$ cat config.mk
export PLATFORM = ihp-sg13g2
export DESIGN_NAME = fp_addsub_seq
export DESIGN_NICKNAME = d
export VERILOG_FILES = /design/src/rtl/fp_addsub_seq.sv
export SDC_FILE = /design/constraint.sdc
export NUM_CORES = 1
export LEC_CHECK = 0
export BUFFER_PORTS_ARGS = -buffer_cell sg13g2_buf_2
export CORE_ASPECT_RATIO = 0.5
export CORE_MARGIN = 20
export CORE_UTILIZATION = 56
export DETAILED_ROUTE_END_ITERATION = 6
export PLACE_DENSITY = 0.79
export REMOVE_ABC_BUFFERS = 1
export SLEW_MARGIN = 20
export SYNTH_ARGS = -nofsm -noshare
export SYNTH_HDL_FRONTEND = slang
export SYNTH_SLANG_ARGS = --single-unit
$ cat constraint.sdc
create_clock -name clk -period 4.2 [get_ports clk]
set_clock_uncertainty 0.2 [all_clocks]
set_input_delay 0.21 -clock clk [delete_from_list [all_inputs] [get_ports clk]]
set_output_delay 0.21 -clock clk [all_outputs]
set_load 0.05 [all_outputs]
$ cat src/rtl/fp_addsub_seq.sv
// fp_addsub_seq: multi-cycle IEEE-754 single-precision add/subtract
// one-bit-per-cycle align and normalise, round-to-nearest-even
module fp_addsub_seq #(
  parameter int MAX_LAT = 60
) (
  input  logic        clk,
  input  logic        rst,
  input  logic        start,
  input  logic        sub,
  input  logic [31:0] a,
  input  logic [31:0] b,
  output logic [31:0] s,
  output logic        busy,
  output logic        done
);

  localparam logic [2:0] IDLE   = 3'd0;
  localparam logic [2:0] UNPACK = 3'd1;
  localparam logic [2:0] ALIGN  = 3'd2;
  localparam logic [2:0] ADD    = 3'd3;
  localparam logic [2:0] NORM   = 3'd4;
  localparam logic [2:0] ROUND  = 3'd5;
  localparam logic [2:0] DONE   = 3'd6;

  // worst path is a 26-step align plus one normalise step: 33 cycles
  if (MAX_LAT < 33) begin : g_lat_chk
    $error("MAX_LAT below worst-case latency of 33");
  end

  logic [2:0]  state;
  logic [31:0] ra, rb;
  logic        rsub;
  logic        sa, sb;
  logic [8:0]  e, diff;
  logic [27:0] ma, mb, m;

  logic [8:0]  xa_e, xb_e;
  logic [27:0] xa_m, xb_m;
  logic        xb_s, swap;
  logic        eff_sub;
  logic [27:0] sum;
  logic [7:0]  enc;
  logic        up;
  logic [30:0] rnd;

  // mantissa layout: [27] carry, [26] hidden, [25:3] frac, [2:0] g/r/s
  always_comb begin
    xa_e    = (ra[30:23] == 8'd0) ? 9'd1 : {1'b0, ra[30:23]};
    xb_e    = (rb[30:23] == 8'd0) ? 9'd1 : {1'b0, rb[30:23]};
    xa_m    = {1'b0, |ra[30:23], ra[22:0], 3'b000};
    xb_m    = {1'b0, |rb[30:23], rb[22:0], 3'b000};
    xb_s    = rb[31] ^ rsub;
    swap    = rb[30:0] > ra[30:0];
    eff_sub = sa ^ sb;
    sum     = eff_sub ? ma - mb : ma + mb;
    enc     = m[26] ? e[7:0] : 8'd0;
    up      = m[2] & (m[3] | m[1] | m[0]);
    rnd     = {enc, m[25:3]} + {30'd0, up};
  end

  always_ff @(posedge clk or posedge rst) begin
    if (rst) begin
      state <= IDLE;
      ra    <= '0;
      rb    <= '0;
      rsub  <= 1'b0;
      sa    <= 1'b0;
      sb    <= 1'b0;
      e     <= '0;
      diff  <= '0;
      ma    <= '0;
      mb    <= '0;
      m     <= '0;
      s     <= '0;
    end else begin
      unique case (state)
        IDLE: begin
          if (start) begin
            ra    <= a;
            rb    <= b;
            rsub  <= sub;
            state <= UNPACK;
          end
        end
        UNPACK: begin
          if (swap) begin
            sa   <= xb_s;
            sb   <= ra[31];
            e    <= xb_e;
            ma   <= xb_m;
            mb   <= xa_m;
            diff <= xb_e - xa_e;
          end else begin
            sa   <= ra[31];
            sb   <= xb_s;
            e    <= xa_e;
            ma   <= xa_m;
            mb   <= xb_m;
            diff <= xa_e - xb_e;
          end
          state <= ALIGN;
        end
        ALIGN: begin
          if (diff == 9'd0) begin
            state <= ADD;
          end else if (diff > 9'd26) begin
            mb   <= {27'd0, |mb};
            diff <= 9'd0;
          end else begin
            mb   <= {1'b0, mb[27:2], |mb[1:0]};
            diff <= diff - 9'd1;
          end
        end
        ADD: begin
          if (sum[27]) begin
            m <= {1'b0, sum[27:2], |sum[1:0]};
            e <= e + 9'd1;
          end else begin
            m <= sum;
          end
          if (eff_sub && sum == 28'd0) sa <= 1'b0;
          state <= NORM;
        end
        NORM: begin
          if (!m[26] && e > 9'd1 && m != 28'd0) begin
            m <= {m[26:0], 1'b0};
            e <= e - 9'd1;
          end else begin
            state <= ROUND;
          end
        end
        ROUND: begin
          s     <= {sa, rnd};
          state <= DONE;
        end
        DONE: state <= IDLE;
        default: state <= IDLE;
      endcase
    end
  end

  assign busy = (state != IDLE) && (state != DONE);
  assign done = (state == DONE);

endmodule

$ cat ihp-sg13g2_excerpts/config.mk
# Excerpt of ihp-sg13g2/config.mk
# A value set with ?= is a default, which the design's own settings replace.
export DONT_USE_CELLS += \
sg13g2_lgcp_1 \
sg13g2_sighold \
sg13g2_slgcp_1 \
sg13g2_dfrbp_2
export IO_PLACER_V ?= Metal2
export IO_PLACER_H ?= Metal3
export CORE_MARGIN ?= 17.5
export PLACE_DENSITY ?= 0.65
export MIN_ROUTING_LAYER    ?= Metal2
export MAX_ROUTING_LAYER    ?= Metal5
$ cat ihp-sg13g2_excerpts/tech.lef
# Excerpt of ihp-sg13g2/lef/sg13g2_tech.lef
LAYER Metal2
  TYPE ROUTING ;
  DIRECTION VERTICAL ;
  PITCH 0.48 ;
  WIDTH 0.20 ;
END Metal2
LAYER Metal3
  TYPE ROUTING ;
  DIRECTION HORIZONTAL ;
  PITCH 0.42 ;
  WIDTH 0.20 ;
END Metal3
LAYER Metal4
  TYPE ROUTING ;
  DIRECTION VERTICAL ;
  PITCH 0.48 ;
  WIDTH 0.20 ;
END Metal4
LAYER Metal5
  TYPE ROUTING ;
  DIRECTION HORIZONTAL ;
  PITCH 0.42 ;
  WIDTH 0.20 ;
END Metal5
# Excerpt of ihp-sg13g2/lef/sg13g2_stdcell.lef
SITE CoreSite
  CLASS CORE ;
  SIZE 0.48 BY 3.78 ;
END CoreSite
$ cat ihp-sg13g2_excerpts/setRC.tcl
# Excerpt of ihp-sg13g2/setRC.tcl
# kohm/um and pF/um, for estimates until the routed wires are extracted.
set_layer_rc -layer Metal2 -resistance 2.53519E-03 -capacitance 1.69121E-04
set_layer_rc -layer Metal3 -resistance 1.54329E-03 -capacitance 1.82832E-04
set_layer_rc -layer Metal4 -resistance 6.31424E-04 -capacitance 1.66454E-04
set_layer_rc -layer Metal5 -resistance 6.84051E-04 -capacitance 8.57431E-05
set_wire_rc -signal -resistance 2.07259E-03 -capacitance 1.73072E-04
set_wire_rc -clock -resistance 2.48603E-03 -capacitance 1.44812E-04
$ cat ihp-sg13g2_excerpts/cells.lib
/* Excerpt of the cell library that the flow read, with its values unchanged. Cells: for some kinds
   of gate, the type with the most instances after synthesis (run 1). It also covers part of the
   worst setup path after synthesis (run 1). Some of that path's arcs have their delay table, in
   full. The other tables are samples, cut to their first index points. Everything else is left out.
   */
/* ihp-sg13g2/lib/sg13g2_stdcell_typ_1p20V_25C.lib */
library (sg13g2_stdcell_typ_1p20V_25C) {
  delay_model : table_lookup;
  capacitive_load_unit (1,pf);
  leakage_power_unit : "1pW";
  time_unit : "1ns";
  voltage_unit : "1V";
  input_threshold_pct_fall : 50;
  input_threshold_pct_rise : 50;
  nom_temperature : 25;
  nom_voltage : 1.2;
  output_threshold_pct_fall : 50;
  output_threshold_pct_rise : 50;
  slew_lower_threshold_pct_fall : 20;
  slew_lower_threshold_pct_rise : 20;
  slew_upper_threshold_pct_fall : 80;
  slew_upper_threshold_pct_rise : 80;
  operating_conditions (sg13g2_stdcell_typ_1p20V_25C) {
    process : 1;
    temperature : 25;
    voltage : 1.2;
  }
  power_lut_template (POWER_7x7ds1) {
    variable_1 : input_transition_time;
    variable_2 : total_output_net_capacitance;
  }
  lu_table_template (TIMING_DELAY_7x7ds1) {
    variable_1 : input_net_transition;
    variable_2 : total_output_net_capacitance;
  }
  power_lut_template (passive_POWER_7x1ds1) {
    variable_1 : input_transition_time;
  }
  cell (sg13g2_buf_1) {
    area : 7.2576;
    cell_leakage_power : 110.317;
    pin (X) {
      direction : "output";
      function : "A";
      max_capacitance : 0.3;
    }
    pin (A) {
      direction : "input";
      capacitance : 0.00226339;
    }
  }
  cell (sg13g2_buf_8) {
    area : 23.5872;
    pin (X) {
      direction : "output";
      function : "A";
      max_capacitance : 2.4;
      timing () {
        related_pin : "A";
        timing_sense : positive_unate;
        timing_type : combinational;
        cell_rise (TIMING_DELAY_7x7ds1) {
          index_1 ("0.0186, 0.0966, 0.174, 0.3294, 0.6408, 1.263, 2.5074");
          index_2 ("0.001, 0.1872, 0.312, 0.5184, 0.864, 1.44, 2.4");
          values ( \
            "0.0558704, 0.128711, 0.172578, 0.244419, 0.365035, 0.565099, 0.898737", \
            "0.0936785, 0.167695, 0.211413, 0.283443, 0.403843, 0.604508, 0.938082", \
            "0.118276, 0.194256, 0.23788, 0.309986, 0.430223, 0.630608, 0.964049", \
            "0.153844, 0.234287, 0.277558, 0.348997, 0.468887, 0.668695, 1.00243", \
            "0.202884, 0.292883, 0.335451, 0.406911, 0.526009, 0.725633, 1.05896", \
            "0.269509, 0.377137, 0.419155, 0.489546, 0.608051, 0.806617, 1.13888", \
            "0.359444, 0.487487, 0.536873, 0.606497, 0.725066, 0.923544, 1.25452" \
          );
        }
      }
    }
    pin (A) {
      direction : "input";
      capacitance : 0.00856578;
    }
  }
  cell (sg13g2_dfrbpq_1) {
    area : 48.9888;
    cell_leakage_power : 510.516;
    pin (Q) {
      direction : "output";
      function : "IQ";
      max_capacitance : 0.3;
    }
    pin (CLK) {
      direction : "input";
      capacitance : 0.00276968;
      internal_power () {
        rise_power (passive_POWER_7x1ds1) {
          index_1 ("0.0186, 0.0966");
          values ( \
            "0.0110468, 0.0106605" \
          );
        }
      }
    }
    pin (D) {
      direction : "input";
      capacitance : 0.00141962;
    }
    pin (RESET_B) {
      direction : "input";
      capacitance : 0.00508666;
    }
    ff (IQ,IQN) {
      clear : "RESET_B'";
      clocked_on : "CLK";
      next_state : "D";
    }
  }
  cell (sg13g2_nand2_2) {
    area : 10.8864;
    pin (Y) {
      direction : "output";
      function : "!(A*B)";
      max_capacitance : 0.6;
      timing () {
        related_pin : "B";
        timing_sense : negative_unate;
        timing_type : combinational;
        cell_fall (TIMING_DELAY_7x7ds1) {
          index_1 ("0.0186, 0.0966, 0.174, 0.3294, 0.6408, 1.263, 2.5074");
          index_2 ("0.001, 0.0468, 0.078, 0.1296, 0.216, 0.36, 0.6");
          values ( \
            "0.0335398, 0.133185, 0.199677, 0.309473, 0.493418, 0.799786, 1.31017", \
            "0.0573555, 0.170153, 0.237361, 0.347459, 0.53152, 0.838136, 1.34871", \
            "0.0707263, 0.201703, 0.271956, 0.383336, 0.567648, 0.874229, 1.38559", \
            "0.0874377, 0.253501, 0.332187, 0.450887, 0.638709, 0.946017, 1.45676", \
            "0.109149, 0.33448, 0.431088, 0.567201, 0.771483, 1.08904, 1.60204", \
            "0.141235, 0.454795, 0.580609, 0.752435, 0.993675, 1.34648, 1.8855", \
            "0.190172, 0.620193, 0.797667, 1.02807, 1.33693, 1.76615, 2.37824" \
          );
        }
      }
    }
    pin (A) {
      direction : "input";
      capacitance : 0.00559162;
    }
    pin (B) {
      direction : "input";
      capacitance : 0.00571313;
    }
  }
  cell (sg13g2_o21ai_1) {
    area : 9.072;
    cell_leakage_power : 126.64;
    pin (Y) {
      direction : "output";
      function : "!((A1+A2)*B1)";
      max_capacitance : 0.3;
      internal_power () {
        related_pin : "B1";
        rise_power (POWER_7x7ds1) {
          index_1 ("0.0186, 0.0966");
          index_2 ("0.001, 0.0234");
          values ( \
            "0.00172614, 0.00224959", \
            "0.00156982, 0.00200902" \
          );
        }
      }
    }
    pin (A1) {
      direction : "input";
      capacitance : 0.00337155;
    }
    pin (A2) {
      direction : "input";
      capacitance : 0.0033406;
    }
    pin (B1) {
      direction : "input";
      capacitance : 0.00320963;
    }
  }
}
After elaboration in Yosys (flattened, before gate mapping)

Cells that the tools add are included.

Register bits after elaboration: 204

Reductions and logical operators: 27
Bitwise operators: 5
Muxes and demuxes: 28
Order comparisons: 3
Equality and inequality tests: 14
$add $sub $neg: 8

Operators by type and width:

| operator                                            | number |
|---|---|
| one-hot mux 28 bit (2 select lines)                 | 2 |
| two-way mux 27 bit                                  | 4 |
| two-way mux 28 bit                                  | 3 |
| two-way mux 9 bit                                   | 5 |
| two-way mux 8 bit                                   | 4 |
| adder 31 x 1 -> 31 bit                              | 1 |
| > comparator 31 bit                                 | 1 |
| adder 28 bit                                        | 1 |
| logical NOT 28 bit                                  | 1 |
| nonzero test 28 bit                                 | 1 |
| OR reduction 28 bit                                 | 1 |
| subtractor 28 bit                                   | 1 |
| one-hot mux 9 bit (3 select lines)                  | 1 |
| one-hot mux 3 bit (6 select lines)                  | 1 |
| one-hot mux 9 bit (2 select lines)                  | 1 |
| subtractor 8 x 8 -> 9 bit                           | 2 |
| subtractor 9 x 1 -> 9 bit (second input constant)   | 2 |
| logical NOT 8 bit                                   | 2 |
| OR reduction 8 bit                                  | 2 |
| != test 2 bit (second input constant)               | 7 |
| adder 9 x 1 -> 9 bit (second input constant)        | 1 |
| equality test 3 bit (second input constant)         | 3 |
| > comparator 9 x 1 -> 1 bit (second input constant) | 1 |
| > comparator 9 x 5 -> 1 bit (second input constant) | 1 |
| other kinds (18)                                    | 36 |

Depth between registers and ports, before layout

Gate-level depths: netlist (run 1).

Depth after elaboration: 6
Mapped depth: 25
Mapped depth without buffers: 15

Least setup slack after synthesis (run 1)

No wires, ideal clock.

Path kind: register -> register
Start point: register mb[2]
End point: register m[5]
Library setup time: 0.139 ns
Stages on the path, launching flop included: 25
Arrival: 2.772 ns
Required time: 3.861 ns
Slack: 1.089 ns
Path through: dfrbpq_1 buf_16 nor4_2 nand4_1 buf_4 nor4_1 buf_2 mux2_1 a22oi_1 and2_1 a21o_1 buf_4 nor4_2 or4_1 buf_8 o21ai_1 buf_4 a21o_1 buf_8 nand2_2 buf_8 buf_16 a22oi_1 nand4_1 a221oi_1

Longest elaborated chain between the ends: 4

Ends and longest elaborated chain:

| element                                           | RTL line | RTL |
|---|---|---|
| start, declared                                   | 35       | `logic [27:0] ma, mb, m;` |
| start signal, assigned                            | 91       | `mb <= xa_m;` |
| start signal, assigned                            | 98       | `mb <= xb_m;` |
| start signal, assigned                            | 107      | `mb <= {27'd0, \|mb};` |
| adder 28 bit or subtractor 28 bit (tied branches) | 55       | `sum = eff_sub ? ma - mb : ma + mb;` |
| two-way mux 28 bit (*)                            | 55       |  |
| two-way mux 27 bit (*)                            | 115      | `if (sum[27]) begin` |
| one-hot mux 28 bit (2 select lines) (*)           | 76       | `unique case (state)` |
| end signal, assigned                              | 116      | `m <= {1'b0, sum[27:2], \|sum[1:0]};` |
| end signal, assigned                              | 119      | `m <= sum;` |
| end signal, assigned                              | 126      | `m <= {m[26:0], 1'b0};` |
| end, declared                                     | 35       |  |

Mark *: on every way between the ends. The rest lies on a longest branch, timed or not.
A chain may end at the register's enable or synchronous reset.

Final worst setup path (run 1)

Start point: register mb[6]
End point: register m[16]

Same word-level chain as after synthesis.

Cells and area after synthesis (run 1), for the excerpt's cell types

Instances and area:

| cell type        | number | area of all instances (µm²) |
|---|---|---|
| buf_1            | 215    | 1,560.4 |
| dfrbpq_1         | 199    | 9,748.8 |
| o21ai_1          | 185    | 1,678.3 |
| buf_8            | 6      | 141.5 |
| nand2_2          | 3      | 32.7 |
| other types (31) | 1,308  | 14,341.2 |
| total            | 1,916  | 27,502.9 |

Cell delays on the worst setup path before layout (run 1)

No wires, ideal clock.

Path kind: register -> register
Clock arrival at the launching flip-flop: 0.0000 ns

Arc by arc:

| cell type | pins   | edge in and out | input transition (ns) | load (pF) | arc delay (ns) | output arrival (ns) |
|---|---|---|---|---|---|---|
| dfrbpq_1  | CLK->Q | rise->fall      | 0.0000                | 0.0168    | 0.1839         | 0.1839 |
| buf_16    | A->X   | fall->fall      | 0.0597                | 0.0318    | 0.0882         | 0.2721 |
| nor4_2    | A->Y   | fall->rise      | 0.0233                | 0.0177    | 0.2130         | 0.4850 |
| nand4_1   | A->Y   | rise->fall      | 0.2084                | 0.0036    | 0.1312         | 0.6162 |
| buf_4     | A->X   | fall->fall      | 0.1061                | 0.0347    | 0.1267         | 0.7429 |
| nor4_1    | D->Y   | fall->rise      | 0.0433                | 0.0027    | 0.0991         | 0.8420 |
| buf_2     | A->X   | rise->rise      | 0.1121                | 0.0280    | 0.1405         | 0.9825 |
| mux2_1    | S->X   | rise->fall      | 0.0697                | 0.0029    | 0.1661         | 1.1486 |
| a22oi_1   | B1->Y  | fall->rise      | 0.0358                | 0.0053    | 0.0893         | 1.2379 |
| and2_1    | B->X   | rise->rise      | 0.0862                | 0.0027    | 0.1029         | 1.3408 |
| a21o_1    | B1->X  | rise->rise      | 0.0268                | 0.0039    | 0.0650         | 1.4058 |
| buf_4     | A->X   | rise->rise      | 0.0341                | 0.0175    | 0.0926         | 1.4984 |
| nor4_2    | B->Y   | rise->fall      | 0.0354                | 0.0055    | 0.0410         | 1.5394 |
| or4_1     | B->X   | fall->fall      | 0.0451                | 0.0084    | 0.2192         | 1.7586 |
| buf_8     | A->X   | fall->fall      | 0.0594                | 0.0266    | 0.0916         | 1.8501 |
| o21ai_1   | A1->Y  | fall->rise      | 0.0268                | 0.0039    | 0.0899         | 1.9400 |
| buf_4     | A->X   | rise->rise      | 0.0810                | 0.0147    | 0.1156         | 2.0556 |
| a21o_1    | A2->X  | rise->rise      | 0.0346                | 0.0087    | 0.1158         | 2.1714 |
| buf_8     | A->X   | rise->rise      | 0.0504                | 0.0246    | 0.0806         | 2.2520 |
| nand2_2   | B->Y   | rise->fall      | 0.0272                | 0.0084    | 0.0525         | 2.3045 |
| buf_8     | A->X   | fall->fall      | 0.0394                | 0.0618    | 0.0944         | 2.3989 |
| buf_16    | A->X   | fall->fall      | 0.0390                | 0.0354    | 0.0789         | 2.4779 |
| a22oi_1   | B2->Y  | fall->rise      | 0.0233                | 0.0031    | 0.0632         | 2.5411 |
| nand4_1   | C->Y   | rise->fall      | 0.0699                | 0.0029    | 0.1117         | 2.6528 |
| a221oi_1  | B1->Y  | fall->rise      | 0.0760                | 0.0014    | 0.1188         | 2.7715 |

Arrival: 2.7715 ns
Required time: 3.8610 ns
Slack: 1.0895 ns

==> flow_metrics.env, run 1 <==
export IMPL_dp_cells=1917
export IMPL_grt_pass1_vias=13430
export IMPL_period_needed_ns=3.883
export IMPL_critical_path_arrival_ns=3.86
export IMPL_dr_pass1_iters=5
export IMPL_cts_path_max_buffers=3
export IMPL_n_antenna_cell=0
export IMPL_grt_usage_pct=10.44
export IMPL_num_vias=13690
export IMPL_crit_path_start_kind="flop"
export IMPL_yosys_area_top_type="dfrbpq_1"
export IMPL_cts_tree="done"
export IMPL_setup_viol=0
export IMPL_cp_slowest_stage_delay_ns=0.43
export IMPL_path_clk_slew_ns=0.02
export IMPL_synth_most_common_cell="buf_1"
export IMPL_endpoint_kind="flop"
export IMPL_drv_fanout=1
export IMPL_cp_cell_sequence="nor4_2 -> nand4_1 -> nor4_1 -> mux2_1 -> a22oi_1 -> and2_1 -> a21o_1 -> nor4_2 -> or4_1 -> o21ai_1 -> a21o_1 -> nand2_2 -> buf_1 -> mux2_1 -> mux2_1 -> mux2_1"
export IMPL_ys_top_cells_by_count="215 x buf_1, 199 x dfrbpq_1, 185 x o21ai_1"
export IMPL_violations="fanout limit"
export IMPL_ys_seq_area_share_pct=35.45
export IMPL_synthFlopType="dfrbpq_1"
export IMPL_route_detailed_wl_per_inst_um=28.07
export IMPL_synth_top_area_share_pct=35.45
export IMPL_gp_congestion=0.5193
export IMPL_cts_resized=0
export IMPL_yosysWarnings=1
export IMPL_final_cells=2039
export IMPL_synth_cell_types=36
export IMPL_drcViolationCount=0
export IMPL_worst_pin_slew_ns=0.7558
export IMPL_cp_max_fo=7
export IMPL_antenna_found_initial=0
export IMPL_cts_num_sinks=199
export IMPL_vias_per_cell=6.715
export IMPL_worstSetupPathType="reg -> reg"
export IMPL_taps=0
export IMPL_drv_slew=0
export IMPL_syn_area_mm2=0.02750
export IMPL_dpl_hpwl_um=41940
export IMPL_ctsHoldBuffers=66
export IMPL_status="finished with violations"
export IMPL_area_delta_synth_final_pct=11.64
export IMPL_fin_crit_sh_pct=92.46
export IMPL_max_slew_margin_pct=69.86
export IMPL_reg2reg_slack_ns=0.32
export IMPL_drt_iter0_markers=906
export IMPL_row_count=40
export IMPL_rsz0062_at_grt="no"
export IMPL_coreArea_mm2=0.04732
export IMPL_finalHoldViolations=0
export IMPL_nFillCells=2268
export IMPL_postCtsSetupBuffers=0
export IMPL_grt_overflow=0
export IMPL_path_buf_inv=1
export IMPL_hp_class="reg -> reg"
export IMPL_drive_gt1_share_pct=8.485
export IMPL_final_nets=2102
export IMPL_die_x_um=353.4
export IMPL_path_delay_family="simple AND/OR/NAND/NOR gates"
export IMPL_dieArea_mm2=0.06952
export IMPL_synthCells=1916
export IMPL_critPathSlowestCell="nor4_1"
export IMPL_path_common_cell="mux2_1"
export IMPL_clock_latency_ns=0.30
export IMPL_cts_made_buffers=49
export IMPL_holdWs_ns=0.07078
export IMPL_initial_core_util_pct=58.13
export IMPL_ant_nets=0
export IMPL_drv_cap=0
export IMPL_ys_ff_latch=199
export IMPL_io_buffer_count=101
export IMPL_htreeDepth=5
export IMPL_synthTopCellsByArea="dfrbpq_1 35%, mux2_1 12%, o21ai_1 6.1%, buf_1 5.7%, xnor2_1 4.7%"
export IMPL_synth_avg_cell_area_um2=14.36
export IMPL_fp_dieH_um=196.7
export IMPL_fmax_ghz=0.2575
export IMPL_ios=102
export IMPL_grt_max_degree=17
export IMPL_crit_required_ns=4.17
export IMPL_grt_pass1_wl_um=88480
export IMPL_cts_root_buffer="buf_16"
export IMPL_postRouteWirelength_um=57240
==> final timing paths <==
path	startpoint	to	depth (start not counted)
worst max-delay path	mb[6]	m[16]	16
worst min-delay path	m[27]	m[27]	1
worst max register to register	mb[6]	m[16]	16
worst min register to register	m[27]	m[27]	1
max in group asynchronous	rst	ma[23]	6
min in group asynchronous	rst	e[7]	3
==> placed cells by master (no fill, tap or decap), types with 36 or more instances in the layout <==
cell type,n
buf_2,103
xor2_1,36
and2_1,49
dfrbpq_1,199
buf_16,49
o21ai_1,185
xnor2_1,89
nor2_1,130
inv_1,96
nand2_1,159
a22oi_1,43
nor3_1,58
mux2_1,180
a221oi_1,45
dlygate4sd3_1,66
a21oi_1,104
nand3_1,48
nand2b_1,39
buf_1,166
==> routing by layer <==
| layer | share of wire, % | GRT usage (%) | up-vias | wire length, um |
|---|---|---|---|---|
| Metal1 | - | - | 6901 | - |
| Metal2 | 49 | 24.79 | 6280 | 28330 |
| Metal3 | 45 | 17.19 | 490 | 25800 |
| Metal4 | 4.6 | 0.3312 | 21 | 2617 |
| Metal5 | 0.86 | 0.2619 | - | 490 |
==> flip-flops by register name (all words and copies together) (netlist names), 3 cells and up <==
| name | count |
|---|---|
| diff | 9 |
| e | 9 |
| m | 28 |
| ma | 24 |
| mb | 27 |
| ra | 32 |
| rb | 32 |
| s | 32 |
| state | 3 |
==> cell families after synthesis <==
kind of cell    count (synthesis)  share of synthesized area, %
compound gates                407                         15.02
xor+xnor                      125                         6.597
buf+inv                       358                         10.09
flops                         199                         35.45
mux                           181                         12.01
simple gates                  646                         20.83
==> stage by stage <==
step                worst slack [ns]  cell area, um^2  utilization [%]  TNS, ns
detailed placement            0.4055            27370            57.83        0
floorplan                    -0.8108            25210                -   -23.43
global route                 0.05247            30710            64.89        0
finish                        0.3165            30710            64.89        0
global placement              0.5023            27370            57.83        0
CTS                           0.4020            30710            64.89        0
==> area by class of cell <==
| type | count | area (um^2) | share of cell area [%] |
|---|---|---|---|
| clock buffers | 49 | 2223 | 7.239 |
| clock inverters | 7 | 38.10 | 0.1241 |
| inverters | 89 | 484.4 | 1.578 |
| multi-input cells | 1359 | 14980 | 48.79 |
| flip-flops and latches | 199 | 9749 | 31.75 |
| repair buffers | 336 | 3231 | 10.52 |
==> worst register-to-register path: cells and delay by family, from the launching register on <==
family,cells,stage delay [ns]
AOI/OAI and AO/OA,4,0.75
and+or+nand+nor,7,1.74
muxes,4,0.66
DFF,1,0.23
buffers and inverters,1,0.18
Power of run 1 is not shown: default switching activity piles up to over one toggle a cycle in this logic, so the estimate is an artifact.
==> run 2: changes to the inputs <==
- ABC_AREA: unset -> 1
- CORE_UTILIZATION: 56 -> 61
- PLACE_DENSITY: 0.79 -> 0.83
- clock period: 4.2 -> 4.4 ns (I/O delays scaled with it)
==> flow_metrics.env, run 2 <==
export IMPL_rsz0062_at_grt="no"
export IMPL_fmax_ghz=0.2519
export IMPL_dieArea_mm2=0.05602
export IMPL_n_antenna_cell=0
export IMPL_gp_congestion=0.5122
export IMPL_postRouteWirelength_um=49010
export IMPL_grt_overflow=0
export IMPL_yosysWarnings=1
export IMPL_drv_slew=0
export IMPL_initial_core_util_pct=63.53
export IMPL_synthCells=1804
export IMPL_drv_fanout=1
export IMPL_final_common_cell="nand2_1"
export IMPL_grt_pass1_vias=12360
export IMPL_yosys_area_top_type="dfrbpq_1"
export IMPL_htreeDepth=5
export IMPL_cts_root_buffer="buf_8"
export IMPL_ys_top_cells_by_count="317 x nand2_1, 257 x inv_1, 226 x nor2_1"
export IMPL_synth_avg_cell_area_um2=12.81
export IMPL_crit_path_start_kind="flop"
export IMPL_grt_pass1_wl_um=76860
export IMPL_holdWs_ns=0.08185
export IMPL_drv_cap=0
export IMPL_drcViolationCount=0
export IMPL_syn_area_mm2=0.02312
export IMPL_ant_nets=0
export IMPL_status="finished with violations"
export IMPL_critPathSlowestCell="nand3b_1"
export IMPL_vias_per_cell=6.072
export IMPL_num_vias=12630
export IMPL_cts_made_buffers=49
export IMPL_synth_top_area_share_pct=42.17
export IMPL_route_detailed_wl_per_inst_um=23.56
export IMPL_endpoint_kind="flop"
export IMPL_clock_latency_ns=0.38
export IMPL_area_delta_synth_final_pct=16.54
export IMPL_fp_dieH_um=177.7
export IMPL_synthFlopType="dfrbpq_1"
export IMPL_synth_cell_types=30
export IMPL_ys_ff_latch=199
export IMPL_reg_largest_list="ra x32, rb x32, s x32"
export IMPL_worstSetupPathType="reg -> reg"
export IMPL_period_needed_ns=3.970
export IMPL_coreArea_mm2=0.03639
export IMPL_finalHoldViolations=0
export IMPL_hp_class="reg -> reg"
export IMPL_final_cell_mix="317 x nand2_1, 264 x inv_1, 226 x nor2_1, 216 x a21oi_1, 199 x dfrbpq_1"
export IMPL_grt_max_degree=17
export IMPL_violations="fanout limit"
export IMPL_tns_ns=0
export IMPL_grt_usage_pct=11.40
export IMPL_ys_seq_area_share_pct=42.17
export IMPL_synthTopCellsByArea="dfrbpq_1 42%, nand2_1 10%, a21oi_1 8.5%, nor2_1 7.1%, o21ai_1 6.3%"
export IMPL_taps=0
export IMPL_worst_pin_slew_ns=0.6307
export IMPL_dpl_hpwl_um=36800
export IMPL_drive_gt1_share_pct=9.279
export IMPL_cts_path_max_buffers=3
export IMPL_fin_crit_sh_pct=90.22
export IMPL_crit_required_ns=4.47
export IMPL_synth_most_common_cell="nand2_1"
export IMPL_cts_tree="done"
export IMPL_critical_path_arrival_ns=4.04
export IMPL_path_clk_slew_ns=0.03
export IMPL_drt_iter0_markers=805
export IMPL_nFillCells=1701
export IMPL_max_slew_margin_pct=74.84
export IMPL_setup_viol=0
export IMPL_row_count=35
export IMPL_final_nets=2143
export IMPL_cts_num_sinks=199
export IMPL_io_buffer_count=101
export IMPL_antenna_found_initial=0
export IMPL_cp_slowest_stage_delay_ns=0.23
export IMPL_cp_max_fo=8
export IMPL_die_x_um=315.3
export IMPL_dr_pass1_iters=5
export IMPL_ios=102
## run 2: area by class of cell
cell class,count,area [um^2],area share [%]
clock buffer,49,1504,5.583
multi-input combinational,1257,11180,41.51
clock inverter,7,38.10,0.1414
sequential,199,9749,36.19
inverter,264,1450,5.381
timing repair buffer,304,3016,11.19
## run 2: through the flow
step	cells	setup WS [ns]	instance area [um^2]	util, %
6_report	2080	0.4304	26940	74.04
3_5_place_dp	1955	0.5597	24270	66.70
5_1_grt	2080	0.1363	26940	74.04
3_3_place_gp	1955	0.6876	24270	66.70
4_1_cts	2080	0.5175	26940	74.04
2_1_floorplan	1720	0.3983	22380	-
## run 2: repair_timing
action	4_1_cts	5_1_grt
endpoints found under the setup margin	0	0
gates resized for setup	0	0
hold buffers	69	0
hold endpoints to repair	69	0
setup buffers	0	0
## run 2: cell families after synthesis
logic type,count (synthesis),share of synthesized area [%]
simple gates,748,25.80
compound gates,432,17.60
xor+xnor,68,4.270
mux,9,0.7064
flops,199,42.17
buf+inv,348,9.450
## run 2: critical path: cells and delay by family, from the launching register on
family        cells  cell delay, ns
simple gates     28            3.03
buf+inv           2            0.30
xor+xnor          1            0.14
flops             1            0.19
## run 2: path summary, 6_finish.rpt
path | end | slack, ns | cells past startpoint | from
min | diff[8] | 0.08 | 1 | diff[8]
max | m[9] | 0.43 | 31 | mb[0]
max in group asynchronous | ma[21] | 2.38 | 8 | rst
min reg2reg | diff[8] | 0.08 | 1 | diff[8]
max reg2reg | m[9] | 0.43 | 31 | mb[0]
min in group asynchronous | s[23] | 0.31 | 3 | rst
## run 2: layer usage
layer	global-route usage, %	vias to the layer above	wire length, um
Metal5	0.08584	-	208
Metal2	25.90	5624	23110
Metal3	19.69	456	23060
Metal1	-	6530	-
Metal4	0.5897	20	2629
Power of run 2 is left out for the same reason.
==> run 3: changes to the inputs <==
- PLACE_DENSITY: 0.83 -> 0.84
==> flow_metrics.env, run 3 (synthesis gave the netlist of run 2 again) <==
export IMPL_status="finished with violations"
export IMPL_violations="fanout limit"
export IMPL_n_antenna_cell=0
export IMPL_path_delay_family="simple AND/OR/NAND/NOR gates"
export IMPL_grt_pass1_wl_um=77210
export IMPL_row_count=35
export IMPL_fin_crit_sh_pct=90.42
export IMPL_cts_num_sinks=199
export IMPL_worst_pin_slew_ns=0.4871
export IMPL_cp_slowest_stage_delay_ns=0.25
export IMPL_layout_setup_ws_ns=0.4216
export IMPL_period_needed_ns=3.978
export IMPL_initial_core_util_pct=63.53
export IMPL_ios=102
export IMPL_vias_per_cell=6.091
export IMPL_fp_dieH_um=177.7
export IMPL_grt_overflow=0
export IMPL_dp_cells=1956
export IMPL_grt_usage_pct=11.45
export IMPL_drv_slew=0
export IMPL_cp_max_fo=8
export IMPL_setup_viol=0
export IMPL_htreeDepth=5
export IMPL_path_buf_inv=3
export IMPL_final_common_cell="nand2_1"
export IMPL_coreArea_mm2=0.03639
export IMPL_final_cells=2082
export IMPL_route_detailed_wl_per_inst_um=23.77
export IMPL_postRouteWirelength_um=49500
export IMPL_crit_required_ns=4.46
export IMPL_drv_cap=0
export IMPL_tns_ns=0
export IMPL_taps=0
export IMPL_postCtsSetupBuffers=0
export IMPL_drt_iter0_markers=790
export IMPL_critPathSlowestCell="xnor2_1"
export IMPL_path_clk_slew_ns=0.03
export IMPL_dp_slack_ns=0.5929
export IMPL_crit_path_start_kind="flop"
export IMPL_drcViolationCount=0
export IMPL_ant_nets=0
export IMPL_fmax_ghz=0.2514
export IMPL_endpoint_kind="flop"
export IMPL_drv_fanout=1
export IMPL_reg_largest_list="ra x32, rb x32, s x32"
export IMPL_hp_class="reg -> reg"
export IMPL_grt_pass1_vias=12350
export IMPL_dr_pass1_iters=4
export IMPL_worstSetupPathType="reg -> reg"
export IMPL_reg2reg_slack_ns=0.42
export IMPL_die_x_um=315.3
export IMPL_finalHoldViolations=0
export IMPL_cts_made_buffers=49
export IMPL_dieArea_mm2=0.05602
export IMPL_gp_congestion=0.5014
export IMPL_antenna_found_initial=0
export IMPL_dpl_hpwl_um=36990
export IMPL_area_delta_synth_final_pct=16.64
export IMPL_path_common_cell="nand2_1"
export IMPL_rsz0062_at_grt="no"
export IMPL_final_nets=2145
export IMPL_grt_max_degree=17
export IMPL_num_vias=12680
export IMPL_nFillCells=1647
export IMPL_io_buffer_count=101
export IMPL_cts_root_buffer="buf_8"
export IMPL_cts_path_max_buffers=3
export IMPL_max_slew_margin_pct=80.57
export IMPL_final_cell_mix="317 x nand2_1, 264 x inv_1, 226 x nor2_1, 216 x a21oi_1, 199 x dfrbpq_1"
export IMPL_clock_latency_ns=0.38
export IMPL_cts_tree="done"
export IMPL_holdWs_ns=0.08196
export IMPL_critical_path_arrival_ns=4.03
export IMPL_drive_gt1_share_pct=9.270
==> run 3: changes by cell type in the layout (fill, tap and decap cells not counted), sizes merged <==
cell	previous run	this run
buf	284	285
dlygate4sd3	69	70
==> run 3: repair_timing <==
| action | 4_1_cts | 5_1_grt |
|---|---|---|
| hold buffers | 70 | 0 |
| gates resized for setup | 0 | 0 |
| endpoints found under the setup margin | 0 | 0 |
| endpoints found under the hold margin | 67 | 0 |
==> run 3: worst paths after layout <==
check | start | to | depth (start not counted)
worst min-delay path | diff[8] | diff[8] | 1
worst max register to register | sa | m[25] | 37
min in group asynchronous | rst | e[3] | 3
worst max-delay path | sa | m[25] | 37
worst min register to register | diff[8] | diff[8] | 1
max in group asynchronous | rst | rb[8] | 8
==> run 3: layout make-up <==
| cell class | instances | area, um^2 | area share, % |
|---|---|---|---|
| clock buffers | 49 | 1504 | 5.578 |
| clock inverters | 7 | 38.10 | 0.1413 |
| inverters | 264 | 1450 | 5.377 |
| multi-input cells | 1257 | 11180 | 41.48 |
| flip-flops and latches | 199 | 9749 | 36.16 |
| repair buffers | 306 | 3039 | 11.27 |
==> run 3: metal layers <==
metal	track usage [%]	wire, um	vias to the layer above
Metal5	0.1410	286	-
Metal3	19.49	22980	464
Metal4	0.2250	2527	25
Metal1	-	-	6540
Metal2	26.72	23700	5653
==> run 3: worst register-to-register path: cells and delay by family (launching register included) <==
family                    cells  stage delay (ns)
and+or+nand+nor              31             2.41
buffers and inverters         3             0.55
xor gates and xnor gates      2             0.36
DFF                           1             0.21
AOI/OAI and AO/OA             1             0.12
==> run 3: metrics by stage <==
stage | instance area [um^2] | util (%)
after floorplan | 22380 | -
after global placement | 24280 | 66.72
after detailed placement | 24280 | 66.72
after CTS | 26960 | 74.10
after global routing | 26960 | 74.10
final | 26960 | 74.10
Power of run 3 is left out for the same reason.
